<file path="src/rtl/ble_phy_pkg.sv">
// rtl/ble_phy_pkg.sv - shared types and constants for the BLE PHY transmit CRC path
package ble_phy_pkg;

    localparam int CRC_LEN = 16;

    typedef logic [7:0] pdu_len_t;

    typedef enum logic [2:0] {
        ST_IDLE  = 3'd0,
        ST_FETCH = 3'd1,
        ST_SHIFT = 3'd2,
        ST_TAIL  = 3'd3,
        ST_GAP   = 3'd4
    } state_t;

endpackage

</file>
<file path="src/rtl/ble_tx_byte_serializer.sv">
// rtl/ble_tx_byte_serializer.sv - payload byte shift/holding registers with bit counter
// Ports:
//   i_load       first byte of a packet is on i_byte_in this cycle
//   i_shift_en   controller is in its shifting state
//   i_more       at least one payload byte has not been loaded yet
//   i_byte_vld / i_byte_in   payload byte delivery
//   o_data_bit / o_valid     registered bit stream towards the CRC block
//   o_need_byte  bit 0 of a byte is on the output
//   o_last_bit   bit 7 of a byte is on the output
//   o_hold_full  next byte is waiting in the holding register
module ble_tx_byte_serializer (
    input  logic       i_clk,
    input  logic       i_rst_n,
    input  logic       i_load,
    input  logic       i_shift_en,
    input  logic       i_more,
    input  logic       i_byte_vld,
    input  logic [7:0] i_byte_in,
    output logic       o_data_bit,
    output logic       o_valid,
    output logic       o_need_byte,
    output logic       o_last_bit,
    output logic       o_hold_full
);

    logic [7:0] r_shreg;
    logic [7:0] r_hold;
    logic       r_hold_full;
    logic [2:0] r_bit_idx;
    logic       r_valid;

    always_ff @(posedge i_clk or negedge i_rst_n) begin
        if (!i_rst_n) begin
            r_shreg     <= '0;
            r_hold      <= '0;
            r_hold_full <= 1'b0;
            r_bit_idx   <= '0;
            r_valid     <= 1'b0;
        end else if (i_load) begin
            r_shreg     <= i_byte_in;
            r_bit_idx   <= '0;
            r_valid     <= 1'b1;
            r_hold_full <= 1'b0;
        end else if (i_shift_en && r_valid) begin
            if (r_bit_idx == 3'd7) begin
                // Back-to-back bytes: swap in the held byte so valid never gaps.
                if (i_more && r_hold_full) begin
                    r_shreg   <= r_hold;
                    r_bit_idx <= '0;
                end else begin
                    r_shreg <= '0;
                    r_valid <= 1'b0;
                end
                r_hold_full <= 1'b0;
            end else begin
                r_shreg   <= r_shreg >> 1;
                r_bit_idx <= r_bit_idx + 3'd1;
                // A byte arriving on bit 7 is too late to be used and is dropped.
                if (i_byte_vld && !r_hold_full) begin
                    r_hold      <= i_byte_in;
                    r_hold_full <= 1'b1;
                end
            end
        end
    end

    assign o_data_bit  = r_shreg[0];
    assign o_valid     = r_valid;
    assign o_need_byte = r_valid && (r_bit_idx == 3'd0);
    assign o_last_bit  = r_valid && (r_bit_idx == 3'd7);
    assign o_hold_full = r_hold_full;

endmodule

</file>
<file path="src/rtl/ble_tx_crc_sequencer.sv">
// rtl/ble_tx_crc_sequencer.sv - sequences payload bytes into the BLE TX CRC block
// Ports:
//   i_start/i_pdu_len/i_seed  packet request (length and seed latched when accepted)
//   o_byte_req/i_byte_in/i_byte_vld  payload buffer handshake
//   o_crc_data_bit/o_crc_valid_in/o_crc_uap_dci/i_crc_flag  CRC block interface
//   o_busy/o_done/o_total_bits/o_err_underrun/o_err_timeout  TX control status
module ble_tx_crc_sequencer
    import ble_phy_pkg::*;
#(
    parameter int MAX_LEN    = 255,
    parameter int CRC_LEN    = ble_phy_pkg::CRC_LEN,
    parameter int GAP_CYCLES = 2
) (
    input  logic        i_clk,
    input  logic        i_rst_n,
    input  logic        i_start,
    input  pdu_len_t    i_pdu_len,
    input  logic [7:0]  i_seed,
    output logic        o_byte_req,
    input  logic [7:0]  i_byte_in,
    input  logic        i_byte_vld,
    output logic        o_crc_data_bit,
    output logic        o_crc_valid_in,
    output logic [7:0]  o_crc_uap_dci,
    input  logic        i_crc_flag,
    output logic        o_busy,
    output logic        o_done,
    output logic [13:0] o_total_bits,
    output logic        o_err_underrun,
    output logic        o_err_timeout
);

    localparam int LW       = $clog2(MAX_LEN + 1);
    localparam int TAIL_MAX = CRC_LEN + 4;
    localparam int TW       = $clog2(TAIL_MAX);
    localparam int GW       = $clog2(GAP_CYCLES + 1);

    state_t        r_state, w_next;
    logic [LW-1:0] r_bytes_left;
    logic [7:0]    r_seed;
    logic [13:0]   r_total_bits;
    logic          r_busy, r_done, r_req_first;
    logic          r_err_underrun, r_err_timeout;
    logic          r_flag_seen;
    logic [TW-1:0] r_tail_cnt;
    logic [GW-1:0] r_gap_cnt;

    logic w_accept, w_load_first, w_shift_en, w_more;
    logic w_need_byte, w_last_bit, w_hold_full;
    logic w_reload, w_underrun, w_flag_fall, w_tail_exp, w_gap_end;

    assign w_accept     = (r_state == ST_IDLE) && i_start;
    assign w_load_first = (r_state == ST_FETCH) && i_byte_vld;
    assign w_shift_en   = (r_state == ST_SHIFT);
    assign w_more       = (r_bytes_left != '0);
    assign w_reload     = w_shift_en && w_last_bit && w_more && w_hold_full;
    assign w_underrun   = w_shift_en && w_last_bit && w_more && !w_hold_full;
    assign w_flag_fall  = (r_state == ST_TAIL) && r_flag_seen && !i_crc_flag;
    assign w_tail_exp   = (r_state == ST_TAIL) && (r_tail_cnt == TW'(TAIL_MAX - 1));
    assign w_gap_end    = (r_state == ST_GAP) && (r_gap_cnt == GW'(GAP_CYCLES - 1));

    ble_tx_byte_serializer u_ser (
        .i_clk       (i_clk),
        .i_rst_n     (i_rst_n),
        .i_load      (w_load_first),
        .i_shift_en  (w_shift_en),
        .i_more      (w_more),
        .i_byte_vld  (i_byte_vld),
        .i_byte_in   (i_byte_in),
        .o_data_bit  (o_crc_data_bit),
        .o_valid     (o_crc_valid_in),
        .o_need_byte (w_need_byte),
        .o_last_bit  (w_last_bit),
        .o_hold_full (w_hold_full)
    );

    always_ff @(posedge i_clk or negedge i_rst_n) begin
        if (!i_rst_n) r_state <= ST_IDLE;
        else          r_state <= w_next;
    end

    always_comb begin
        w_next = r_state;
        case (r_state)
            ST_IDLE:  if (i_start && (i_pdu_len != '0)) w_next = ST_FETCH;
            ST_FETCH: if (i_byte_vld) w_next = ST_SHIFT;
            ST_SHIFT: if (w_last_bit && !w_reload) w_next = ST_TAIL;
            ST_TAIL:  if (w_flag_fall || w_tail_exp) w_next = ST_GAP;
            ST_GAP:   if (w_gap_end) w_next = ST_IDLE;
            default:  w_next = ST_IDLE;
        endcase
    end

    always_ff @(posedge i_clk or negedge i_rst_n) begin
        if (!i_rst_n) begin
            r_bytes_left   <= '0;
            r_seed         <= '0;
            r_total_bits   <= '0;
            r_busy         <= 1'b0;
            r_done         <= 1'b0;
            r_req_first    <= 1'b0;
            r_err_underrun <= 1'b0;
            r_err_timeout  <= 1'b0;
            r_flag_seen    <= 1'b0;
            r_tail_cnt     <= '0;
            r_gap_cnt      <= '0;
        end else begin
            r_done      <= 1'b0;
            r_req_first <= 1'b0;
            if (w_accept) begin
                r_seed         <= i_seed;
                r_total_bits   <= {3'b000, i_pdu_len, 3'b000};
                r_bytes_left   <= LW'(i_pdu_len);
                r_err_underrun <= 1'b0;
                r_err_timeout  <= 1'b0;
                if (i_pdu_len == '0) begin
                    r_done <= 1'b1;
                end else begin
                    r_busy      <= 1'b1;
                    r_req_first <= 1'b1;
                end
            end
            if (w_load_first || w_reload) r_bytes_left <= r_bytes_left - LW'(1);
            if (w_underrun) r_err_underrun <= 1'b1;
            // A flag fall on the final tail cycle still counts as success.
            if (w_tail_exp && !w_flag_fall) r_err_timeout <= 1'b1;
            if (r_state == ST_TAIL) begin
                r_tail_cnt <= r_tail_cnt + TW'(1);
                if (i_crc_flag) r_flag_seen <= 1'b1;
            end else begin
                r_tail_cnt  <= '0;
                r_flag_seen <= 1'b0;
            end
            if (r_state == ST_GAP) r_gap_cnt <= r_gap_cnt + GW'(1);
            else                   r_gap_cnt <= '0;
            if (w_gap_end) begin
                r_done <= 1'b1;
                r_busy <= 1'b0;
            end
        end
    end

    // The first request comes from the start handshake; later ones are
    // issued while bit 0 of a byte is on the wire, if bytes remain.
    assign o_byte_req     = r_req_first || (w_shift_en && w_need_byte && w_more);
    assign o_crc_uap_dci  = r_seed;
    assign o_busy         = r_busy;
    assign o_done         = r_done;
    assign o_total_bits   = r_total_bits;
    assign o_err_underrun = r_err_underrun;
    assign o_err_timeout  = r_err_timeout;

endmodule
</file>
<file path="config.mk">
export PLATFORM = ihp-sg13g2
export DESIGN_NAME = ble_tx_crc_sequencer
export DESIGN_NICKNAME = d
export VERILOG_FILES = /design/src/rtl/ble_phy_pkg.sv /design/src/rtl/ble_tx_byte_serializer.sv /design/src/rtl/ble_tx_crc_sequencer.sv
export SDC_FILE = /design/constraint.sdc
export NUM_CORES = 1
export LEC_CHECK = 0
export ABC_AREA = 1
export BUFFER_PORTS_ARGS = -buffer_cell sg13g2_buf_2
export CAP_MARGIN = 20
export CORE_ASPECT_RATIO = 1.1
export CORE_MARGIN = 17
export CORE_UTILIZATION = 51
export DETAILED_ROUTE_END_ITERATION = 7
export PLACE_DENSITY_LB_ADDON = 0.05
export SYNTH_ARGS = -nofsm -noshare
export SYNTH_HDL_FRONTEND = slang
export SYNTH_HIERARCHICAL = 1
export SYNTH_SLANG_ARGS = --single-unit
</file>
<file path="constraint.sdc">
create_clock -name i_clk -period 3.52 [get_ports i_clk]
set_input_delay 0.176 -clock i_clk [delete_from_list [all_inputs] [get_ports i_clk]]
set_output_delay 0.176 -clock i_clk [all_outputs]
set_load 0.02 [all_outputs]
</file>
==> run metrics, run 1 <==
Core ar. approximately 0.010 mm2; vias per std cell 5.55; reg2reg setup slack around 1900 ps; largest net degree at the start of global routing 17; Routed Antenna Nets 0; hold slack 24.5 ps; TNS Setup 0 ps; Synth warnings 4; TAP cells 0; post-synthesis sequential area ratio 53.7%; DRC Markers 0; top post-synthesis cells by count dfrbpq_1 (61), nand2_1 (57), inv_1 (42), nor2_1 (42), a21oi_1 (21); critical path, cell by cell nor2_2 -> nand3_1 -> nor3_2 -> nand3_1 -> nand3_1 -> nand2b_1 -> buf_2; most common cell in the netlist dfrbpq_1; grt total ovfl 0; min Tclk post-route 1740 ps; period utilisation layout 49.5%; Peak VDD IR 3.96 mV; Root Buffer buf_4; Fin. Hold Viols 0; prevailing post-synth register cell dfrbpq_1; CP Data Required Time 3340 ps; antenna violations before repair 0; critical path class reg2out; Slew headroom 84.0%; CP Launch Type register; Clock Latency Late Sink 330 ps; initial core utilization 53.1%; Clock Pin Slew Worst Setup and Hold Paths about 30 ps; number of global-route vias before repair 2540; # resized after CTS 0; final HPWL from detailed placement 7260 um; post-synth top area cell dfrbpq_1; fin nets 467; Die X 134 um; power density over the cells ~420 mW/mm2; Yosys top cell area share 53.7%; CP Max Fanout 6; H-tree depth 4; failing checks max-fanout violations; GPL Wtd Cong roughly 0.48; Slew @ Worst Pin between 400 and 500 ps; Setup Skew ~6.4 ps; most frequent CP cell nand3_1; CTS tree built; Util after Layout 61.5%; ranking of synthesized cells by area dfrbpq_1 (54%), nand2_1 (7.4%), nor2_1 (5.5%), inv_1 (4.1%), a21oi_1 (3.4%); Mapped Cells 358; Num CTS Buffers 17; min setup slack post-route 1780 ps; # clock sinks 61; # rows 28; Die ar. around 0.019 mm2; initial DRC count approximately 110; Slowest Stage Delay on Critical Path 250 ps; # diodes 0; IO Pins 58; drt first pass iters 4; number of I/O port buffers between 50 and 60; WP data arrival 1570 ps; Cell variety after synth 28; Post-CTS Repair Setup Buffers 0; max_cap viols 0; DRT Wirelength 9230 um; Hold Path Class in2reg; CP endpoint kind output pin; first-pass GRT wire length about 15000 um; max-fanout violation count 1; static leakage 0.285 uW; Fill cells 577; share of layout cells above drive strength 1 between 15 and 20%; Setup Slack @ Placement around 1900 ps; synthesized cell area 0.00556 mm2; drt wl/cell 21.0 um; Max Clock Freq 574 MHz; die height 144 um; area grow syn2layout 15.7%; Post-Syn Area per Cell 15.5 um2; routed vias between 2000 and 2500; max-slew violations 0; setup violators final 0; GRT Overall Usage 7.16%; Slowest cell on crit path nand3_1; status finished with violations; deepest clock path buffer count 2; # hold bufs at CTS 0; #FFs+latches synth slightly above 60; RSZ-0062 raised after global routing false
## where the power goes
part           total [uW]  switching (uW)  internal (uW)
Clock                 534             189            344
Combinational         771             438            332
Sequential           1420             100           1320
Total                2730             728           2000
## layout make-up
class	count	area, um2	share of cell area [%]
Sequential cell	61	2990	46.4
Multi-Input combinational cell	236	2130	33.2
Timing Repair Buffer	72	615	9.56
Clock buffer	17	392	6.09
Inverter	44	247	3.83
Tie cell	6	43.5	0.677
Clock inverter	3	16.3	0.254
## sequential cells by signal (all words and copies together), names as in the netlist
name / flops
r_state: 3
o_done: 1
r_bytes_left: 8
r_req_first: 1
r_flag_seen: 1
o_total_bits: 8
u_ser/o_valid: 1
r_tail_cnt: 5
o_err_underrun: 1
o_crc_uap_dci: 8
o_busy: 1
o_err_timeout: 1
r_gap_cnt: 2
u_ser/r_bit_idx: 3
u_ser/r_shreg: 8
u_ser/r_hold: 8
u_ser/o_hold_full: 1
## worst max-delay path: cells and delay by family (launching register included)
family        cells  cell delay [ps]
simple gates      6              920
flops             1              210
buf+inv           1              110
## cell families (layout without fill, tap and decap cells)
family	after synthesis	after routing	share of synthesized area (%)
flip-flops	61	61	53.7
multiplexers	8	8	2.61
AO/OA/AOI/OAI	47	47	8.16
AND/OR/NAND/NOR	177	177	26.6
XOR/XNOR	4	4	1.04
other	1	6	0.131
buffers and inverters	60	136	7.77
## stage by stage
step	instances	area (um2)	total power [uW]
3_5_place_dp	419	6030	2210
3_3_place_gp	419	6030	2190
4_1_cts	439	6440	2750
6_report	439	6440	2730
2_1_floorplan	363	5600	1990
5_1_grt	439	6440	2900
## placed cells by master (no fill, tap or decap), types with 2 or more instances in the layout
master / instances
nand3_1: 19
buf_1: 21
nor2b_1: 19
nand4_1: 7
a21oi_1: 21
o21ai_1: 18
buf_2: 51
buf_8: 16
nor3_1: 9
nor2_2: 2
inv_1: 45
nand2b_1: 11
mux2_1: 8
a21o_1: 7
tielo: 6
nand2_2: 6
dfrbpq_1: 61
xnor2_1: 3
nand2_1: 57
nor2_1: 42
nor3_2: 2
## final timing paths
path / startpoint / endpoint / depth (start not counted)
max: r_bytes_left[0] / o_byte_req / 7
min: i_crc_flag / r_flag_seen / 3
max reg2reg: r_state[0] / u_ser/r_shreg[6] / 12
min reg2reg: r_gap_cnt[0] / r_gap_cnt[0] / 1
max in group asynchronous: i_rst_n / r_bytes_left[4] / 3
min in group asynchronous: i_rst_n / u_ser/r_shreg[6] / 1
## routing by layer
layer / vias to the layer above / routed length, um / global-route usage (%)
Metal5: - / 0 / 0
Metal4: 0 / 162 / 0.226
Metal3: 29 / 3990 / 11.2
Metal2: 1062 / 5080 / 18.1
Metal1: 1345 / - / -
(Power assumes the default switching activity.)
==> run 2: changes to the inputs <==
==> constraint.sdc (replaced) <==
create_clock -name i_clk -period 1.6 [get_ports i_clk]
set_input_delay 0.08 -clock i_clk [delete_from_list [all_inputs] [get_ports i_clk]]
set_output_delay 0.08 -clock i_clk [all_outputs]
set_load 0.02 [all_outputs]
==> run 2 against run 1 <==
  * The run still ends with max-fanout violations unresolved
  * First-iteration DRC count unchanged
  * Non-clock buffer count up 39
  * Utilization up 5.0 points
  * Power up 120%
  * Final area up 8.2%
  * Register-to-register slack worse by 1700 ps
  * Sequential power up 120%
  * Clock-buffer cell count unchanged
  * Worst setup slack worse by 1700 ps
  * Critical path type unchanged
==> run metrics, run 2 (synthesis gave the netlist of run 1 again) <==
fin nets 506 (+8.4%); Fin. Hold Viols 0 (unchanged); Slowest cell on crit path dfrbpq_1; Critical Path End o_byte_req; Register-to-Register Path Depth 12 (unchanged); most frequent cells in the layout dfrbpq_1 (61), nand2_1 (57), buf_2 (55); CP startpoint r_bytes_left[0]; Die ar. 0.0192 mm2 (unchanged); Root Buffer buf_4; GRT Overall Usage 7.50% (+0.34 points); vias per std cell 5.48 (-1.2%); # rows 28 (unchanged); DRC Markers 0 (unchanged); power density over the cells 873 mW/mm2 (+110%); CP Launch Type register; Setup Skew 3.27 ps (-3.13 ps); routed wl Metal3 4130 um (+3.6%); setup violators final 0 (unchanged); Hold Startpoint i_pdu_len[3]; critical path, cell by cell nor2_2 -> nand3_1 -> nor3_2 -> nand3_1 -> buf_2 -> nand3_1 -> nand2b_1 -> buf_2; hold slack 16.1 ps (-8.35 ps); routed vias 2620 (+7.6%); Net Sw Frac 26.8% (+0.13 points); drt first pass iters 4 (unchanged); cell-internal power 4450 uW (+120%); Logic pwr share 29.1% (+0.8 points); deepest clock path buffer count 2 (unchanged); Num CTS Buffers 17 (unchanged); min setup slack post-route 128 ps (-1650 ps); initial core utilization 53.1% (unchanged); reg2reg setup slack 190 ps (-1660 ps); first-pass GRT wire length 15900 um (+4.9%); CP endpoint kind output pin; static leakage 0.261 uW (-8.5%); Crit path max-delay family simple AND/OR/NAND/NOR gates; Core ar. 0.0105 mm2 (unchanged); Sequential Power Share 51.4% (-0.7 points); grt total ovfl 0 (unchanged); FF-to-FF Start r_state[0]; most frequent CP cell nand3_1; Slew headroom 88.9% (+5.0 points); # diodes 0 (unchanged); DRT Wirelength 9660 um (+4.7%); wire length on Metal4 178 um (+9.9%); CP Max Fanout 5 (-1); largest net degree at the start of global routing 17 (unchanged); Slew @ Worst Pin 278 ps (-124 ps); placed cell area 0.00611 mm2 (+1.4%); initial DRC count 106 (unchanged); status finished with violations; RR Endpoint u_ser/r_shreg[1]; Routed Antenna Nets 0 (unchanged); final HPWL from detailed placement 7280 um (+0.25%); Slowest Stage Delay on Critical Path 210 ps (-40 ps); TAP cells 0 (unchanged); Metal2 WL 5350 um (+5.3%); design area 0.00696 mm2 (+8.2%); Peak VDD IR 7.90 mV (+100%); Setup Slack @ Placement 127 ps (-1750 ps); antenna violations before repair 0 (unchanged); NetSw 1630 uW (+120%); most common cell after layout, fill and taps aside dfrbpq_1; highest metal layer with signal wires Metal4; total power 6080 uW (+120%); max-fanout violation count 1 (unchanged); Die X 134 um (unchanged); Clk pwr share 19.5% (about the same); max-slew violations 0 (unchanged); max_cap viols 0 (unchanged); Hold Path Class in2reg; CTS tree built; number of I/O port buffers 51 (unchanged); critical path depth 8 (+1); failing checks max-fanout violations; Max Clock Freq around 680 MHz; RSZ-0062 raised after global routing true; area grow syn2layout 25.2%; drt wl/cell 20.2 um (-3.9%); H-tree depth 4 (unchanged); share of layout cells above drive strength 1 17.8% (-0.67 points); CP Data Required Time 1520 ps (-1820 ps); Clock Latency Late Sink 340 ps (about the same); Clock Pin Slew Worst Setup and Hold Paths 30 ps (about the same); period utilisation layout 92.0%; Fill cells 544 (-5.7%); # clock sinks 61 (unchanged); die height 144 um (unchanged); critical path class reg2out; min Tclk post-route 1470 ps; number of global-route vias before repair 2663 (+4.8%); TNS Setup 0 ps (unchanged); Crit path buffers/inverters 2 (+1); WP data arrival 1390 ps (-180 ps); IO Pins 58 (unchanged); GPL Wtd Cong 0.484 (about the same)
## run 2: changes by cell type in the layout (fill, tap and decap cells not counted)
cell	previous run	this run
dlygate4sd3_1	0	26
buf_1	21	30
buf_2	51	55
## run 2: final cells by class
class                           count  area, um2  share of cell area, %
Sequential cell                    61       2990                   42.9
Multi-Input combinational cell    236       2130                   30.6
Timing Repair Buffer              111       1140                   16.4
Clock buffer                       17        392                   5.63
Inverter                           44        247                   3.54
Tie cell                            6       43.5                  0.625
Clock inverter                      3       16.3                  0.235
## run 2: worst min path at each step
stage | endpoint | depth (start not counted) | slack (ps)
2_1_floorplan | o_busy | 0 | 180
3_3_place_gp | r_gap_cnt[0] | 1 | 250
3_5_place_dp | r_tail_cnt[0] | 1 | 260
4_1_cts | o_total_bits[4] | 4 | 1
5_1_grt | o_total_bits[6] | 4 | 20
6_report | o_total_bits[6] | 4 | 20
## run 2: routing by layer
metal	global-route usage (%)	vias to the layer above
Metal1	-	1423
Metal2	19.7	1162
Metal5	0	-
Metal4	0.100	0
Metal3	11.3	35
## run 2: power by group through the flow
stage	sequential, uW	clock (uW)	combinational, uW
after global routing	3180	1270	1990
after CTS	3130	1200	1770
after floorplan	3220	0	1160
after global placement	3130	0	1710
after detailed placement	3150	0	1730
final	3130	1180	1770
## run 2: stage by stage
step           cells  utilization [%]
6_report         478             66.5
2_1_floorplan    363                -
3_5_place_dp     430             58.4
3_3_place_gp     430             58.4
4_1_cts          475             66.2
5_1_grt          478             66.5
## run 2: what timing repair did
item                                    in CTS  in global routing
hold endpoints to repair                    31                  1
gates resized for setup                      0                  2
hold buffers                                25                  1
endpoints found under the setup margin       0                  8
setup buffers                                0                  2
## run 2: worst reg2reg max path: stages, from the launching register on
cell      delay [ps]
dfrbpq_1         210
inv_1             60
nor3_1           160
nand2_1          110
inv_1            110
inv_1            120
nand2_2          110
inv_4             40
buf_1            140
nor2b_1           80
nand2_1           60
nor2_1            60
nor2b_1           30
==> run 3: changes to the inputs <==
--- a/config.mk
+++ b/config.mk
@@ -5,12 +5,11 @@
 export SDC_FILE = /design/constraint.sdc
 export NUM_CORES = 1
 export LEC_CHECK = 0
-export ABC_AREA = 1
 export BUFFER_PORTS_ARGS = -buffer_cell sg13g2_buf_2
 export CAP_MARGIN = 20
 export CORE_ASPECT_RATIO = 1.1
 export CORE_MARGIN = 17
-export CORE_UTILIZATION = 51
+export CORE_UTILIZATION = 50
 export DETAILED_ROUTE_END_ITERATION = 7
 export PLACE_DENSITY_LB_ADDON = 0.05
 export SYNTH_ARGS = -nofsm -noshare
==> run 3 against run 2 <==
  * The run still ends with max-fanout violations unresolved
  * Synthesized area fell by 3.5%
  * Final cell count is 15% lower
  * Critical path depth decreased by 1
  * Non-clock buffer count down 7
  * Wire length down 1.1%
  * Power decreased by 4.3%
  * First-iteration DRC count increased by 61%
  * Maximum frequency down 0.15%
  * Clock-buffer cell count did not move
  * Sequential power about the same
  * Clock power is essentially flat
==> run metrics, run 3 <==
GPL Wtd Cong 0.465 (-4.0%); Setup Slack @ Placement 96.1 ps (-30.9 ps); first-pass GRT wire length 15600 um (-1.9%); CP startpoint u_ser/r_bit_idx[1]; Max Clock Freq 679 MHz (-0.15%); power density over the cells 864 mW/mm2 (-1.1%); number of global-route vias before repair 2629 (-1.3%); largest net degree at the start of global routing 17 (unchanged); CP Max Fanout 7 (+2); status finished with violations; Simple-Gate Fraction of Synth Area 17.7% (-8.9 points); final HPWL from detailed placement 7030 um (-3.4%); Slew headroom 84.9% (-4.0 points); failing checks max-fanout violations; Slew @ Worst Pin 379 ps (+101 ps); TAP cells 0 (unchanged); DRT Wirelength 9550 um (-1.1%); area grow syn2layout 25.6%; share of layout cells above drive strength 1 19.9% (+2.1 points); FF-to-FF Start u_ser/r_bit_idx[1]; antenna violations before repair 0 (unchanged); post-synth top area cell dfrbpq_1; min setup slack post-route 126 ps (-2.19 ps); drt wl/cell 23.4 um (+16%); Mapped Cells 295 (-18%); combinational family with the most area after synthesis simple AND/OR/NAND/NOR gates; drt first pass iters 4 (unchanged); Fin. Hold Viols 0 (unchanged); # clock sinks 61 (unchanged); mux share of post-synthesis cell area 7.10% (+4.5 points); # diodes 0 (unchanged); Hold Path Class in2reg; fin nets 436 (-14%); synthesized cell area 0.00537 mm2 (-3.5%); routed vias 2380 (-9.2%); Cell variety after synth 35 (+25%); CP endpoint kind register; Routed Antenna Nets 0 (unchanged); design area 0.00674 mm2 (-3.2%); # resized after CTS 0 (unchanged); grt total ovfl 0 (unchanged); period utilisation layout 92.1% (+0.14 points); Die ar. 0.0189 mm2 (-1.2%); min Tclk post-route 1470 ps (+2.19 ps); static leakage 0.279 uW (+6.7%); Yosys top cell area share 55.7% (+2.0 points); #FFs+latches synth 61 (unchanged); ranking of synthesized cells by area dfrbpq_1 (56%), mux2_1 (7.1%), a22oi_1 (4.0%), nand2_1 (3.7%), inv_1 (2.8%); critical path class reg2reg; compound-cell area share of the yosys netlist 12.0% (+3.8 points); Num CTS Buffers 17 (unchanged); IO Pins 58 (unchanged); WP data arrival 1670 ps (+280 ps); most frequent cells in the layout dfrbpq_1 (61), buf_2 (52), inv_1 (31); placed cell area 0.00586 mm2 (-4.1%); vias per std cell 5.83 (+6.4%); Hold Startpoint i_start; most common cell after layout, fill and taps aside dfrbpq_1; GRT Overall Usage 7.44% (-0.062 points); Post-Syn Area per Cell 18.2 um2 (+17%); post-synthesis sequential area ratio 55.7% (+2.0 points); initial DRC count 171 (+61%); CP Launch Type register; Die X 133 um (-0.60%); Synth warnings 4 (unchanged); # rows 28 (unchanged); max-fanout violation count 1 (unchanged); top post-synthesis cells by count dfrbpq_1 (61), inv_1 (28), nand2_1 (27); H-tree depth 4 (unchanged); Setup Skew 3.37 ps (+0.103 ps); hold slack 80.9 ps (+64.8 ps); number of I/O port buffers 51 (unchanged); most common cell in the netlist dfrbpq_1; CP Data Required Time 1790 ps (+270 ps); CTS tree built; max_cap viols 0 (unchanged); Peak VDD IR 8.92 mV (+13%); max-slew violations 0 (unchanged); DRC Markers 0 (unchanged); initial core utilization 51.5% (-1.6 points); setup violators final 0 (unchanged); Clock Latency Late Sink 330 ps (about the same); RSZ-0062 raised after global routing false; Util after Layout 64.7% (-1.8 points); Core ar. 0.0104 mm2 (-0.49%); TNS Setup 0 ps (unchanged); prevailing post-synth register cell dfrbpq_1; area share of xor/xnor cells in the synthesized design 1.35% (+0.31 points); deepest clock path buffer count 2 (unchanged); Root Buffer buf_4; die height 143 um (-0.61%); Clock Pin Slew Worst Setup and Hold Paths 30 ps (about the same)
run 3: final timing paths:
path,endpoint,slack (ps),depth (start not counted)
setup / recovery,r_bytes_left[1],130,7
hold / removal,o_err_underrun,80,4
setup reg to reg,r_bytes_left[1],130,7
hold reg to reg,u_ser/r_shreg[0],290,2
max in group asynchronous,o_crc_uap_dci[6],750,4
min in group asynchronous,u_ser/r_hold[2],360,2
run 3: area by class of cell:
class / count / area [um2]
Fill cell: 507 / 3680
Timing Repair Buffer: 104 / 1090
Clock inverter: 3 / 16.3
Tie cell: 6 / 43.5
Multi-Input combinational cell: 188 / 2040
Inverter: 29 / 160
Sequential cell: 61 / 2990
Clock buffer: 17 / 392
run 3: kinds of logic (layout without fill, tap and decap cells):
kind of cell / after synthesis / in the layout
AND/OR/NAND/NOR: 101 / 101
XOR/XNOR: 5 / 5
flip-flops: 61 / 61
AO/OA/AOI/OAI: 61 / 61
buffers and inverters: 45 / 153
multiplexers: 21 / 21
other: 1 / 6
run 3: worst max-delay path, stage by stage (launching register included):
cell      delay [ps]
dfrbpq_1         240
nand3_1          210
nor2_1           180
and4_2           250
a221oi_1         180
buf_1            130
nand2_1           50
nand4_1          110
run 3: what timing repair did:
action,in CTS,in global routing
setup buffers,0,4
hold endpoints to repair,39,0
setup endpoints to repair,0,2
hold buffers,27,0
run 3: stage by stage:
step | power, uW | std cells
after CTS | 5830 | 404
after global placement | 4570 | 357
final | 5820 | 408
after global routing | 6140 | 408
after detailed placement | 4590 | 357
after floorplan | 4160 | 300
run 3: metal layers:
metal / vias up / track usage [%] / routed length, um
Metal2: 1076 / 18.0 / 5110
Metal5: - / 0 / 0
Metal3: 20 / 12.5 / 4370
Metal4: 0 / 0 / 65
Metal1: 1284 / - / -
run 3: power by group:
| group | switching, uW | total (uW) | internal, uW |
|---|---|---|---|
| Sequential | 259 | 3110 | 2850 |
| Clock | 420 | 1180 | 757 |
| Combinational | 829 | 1530 | 701 |
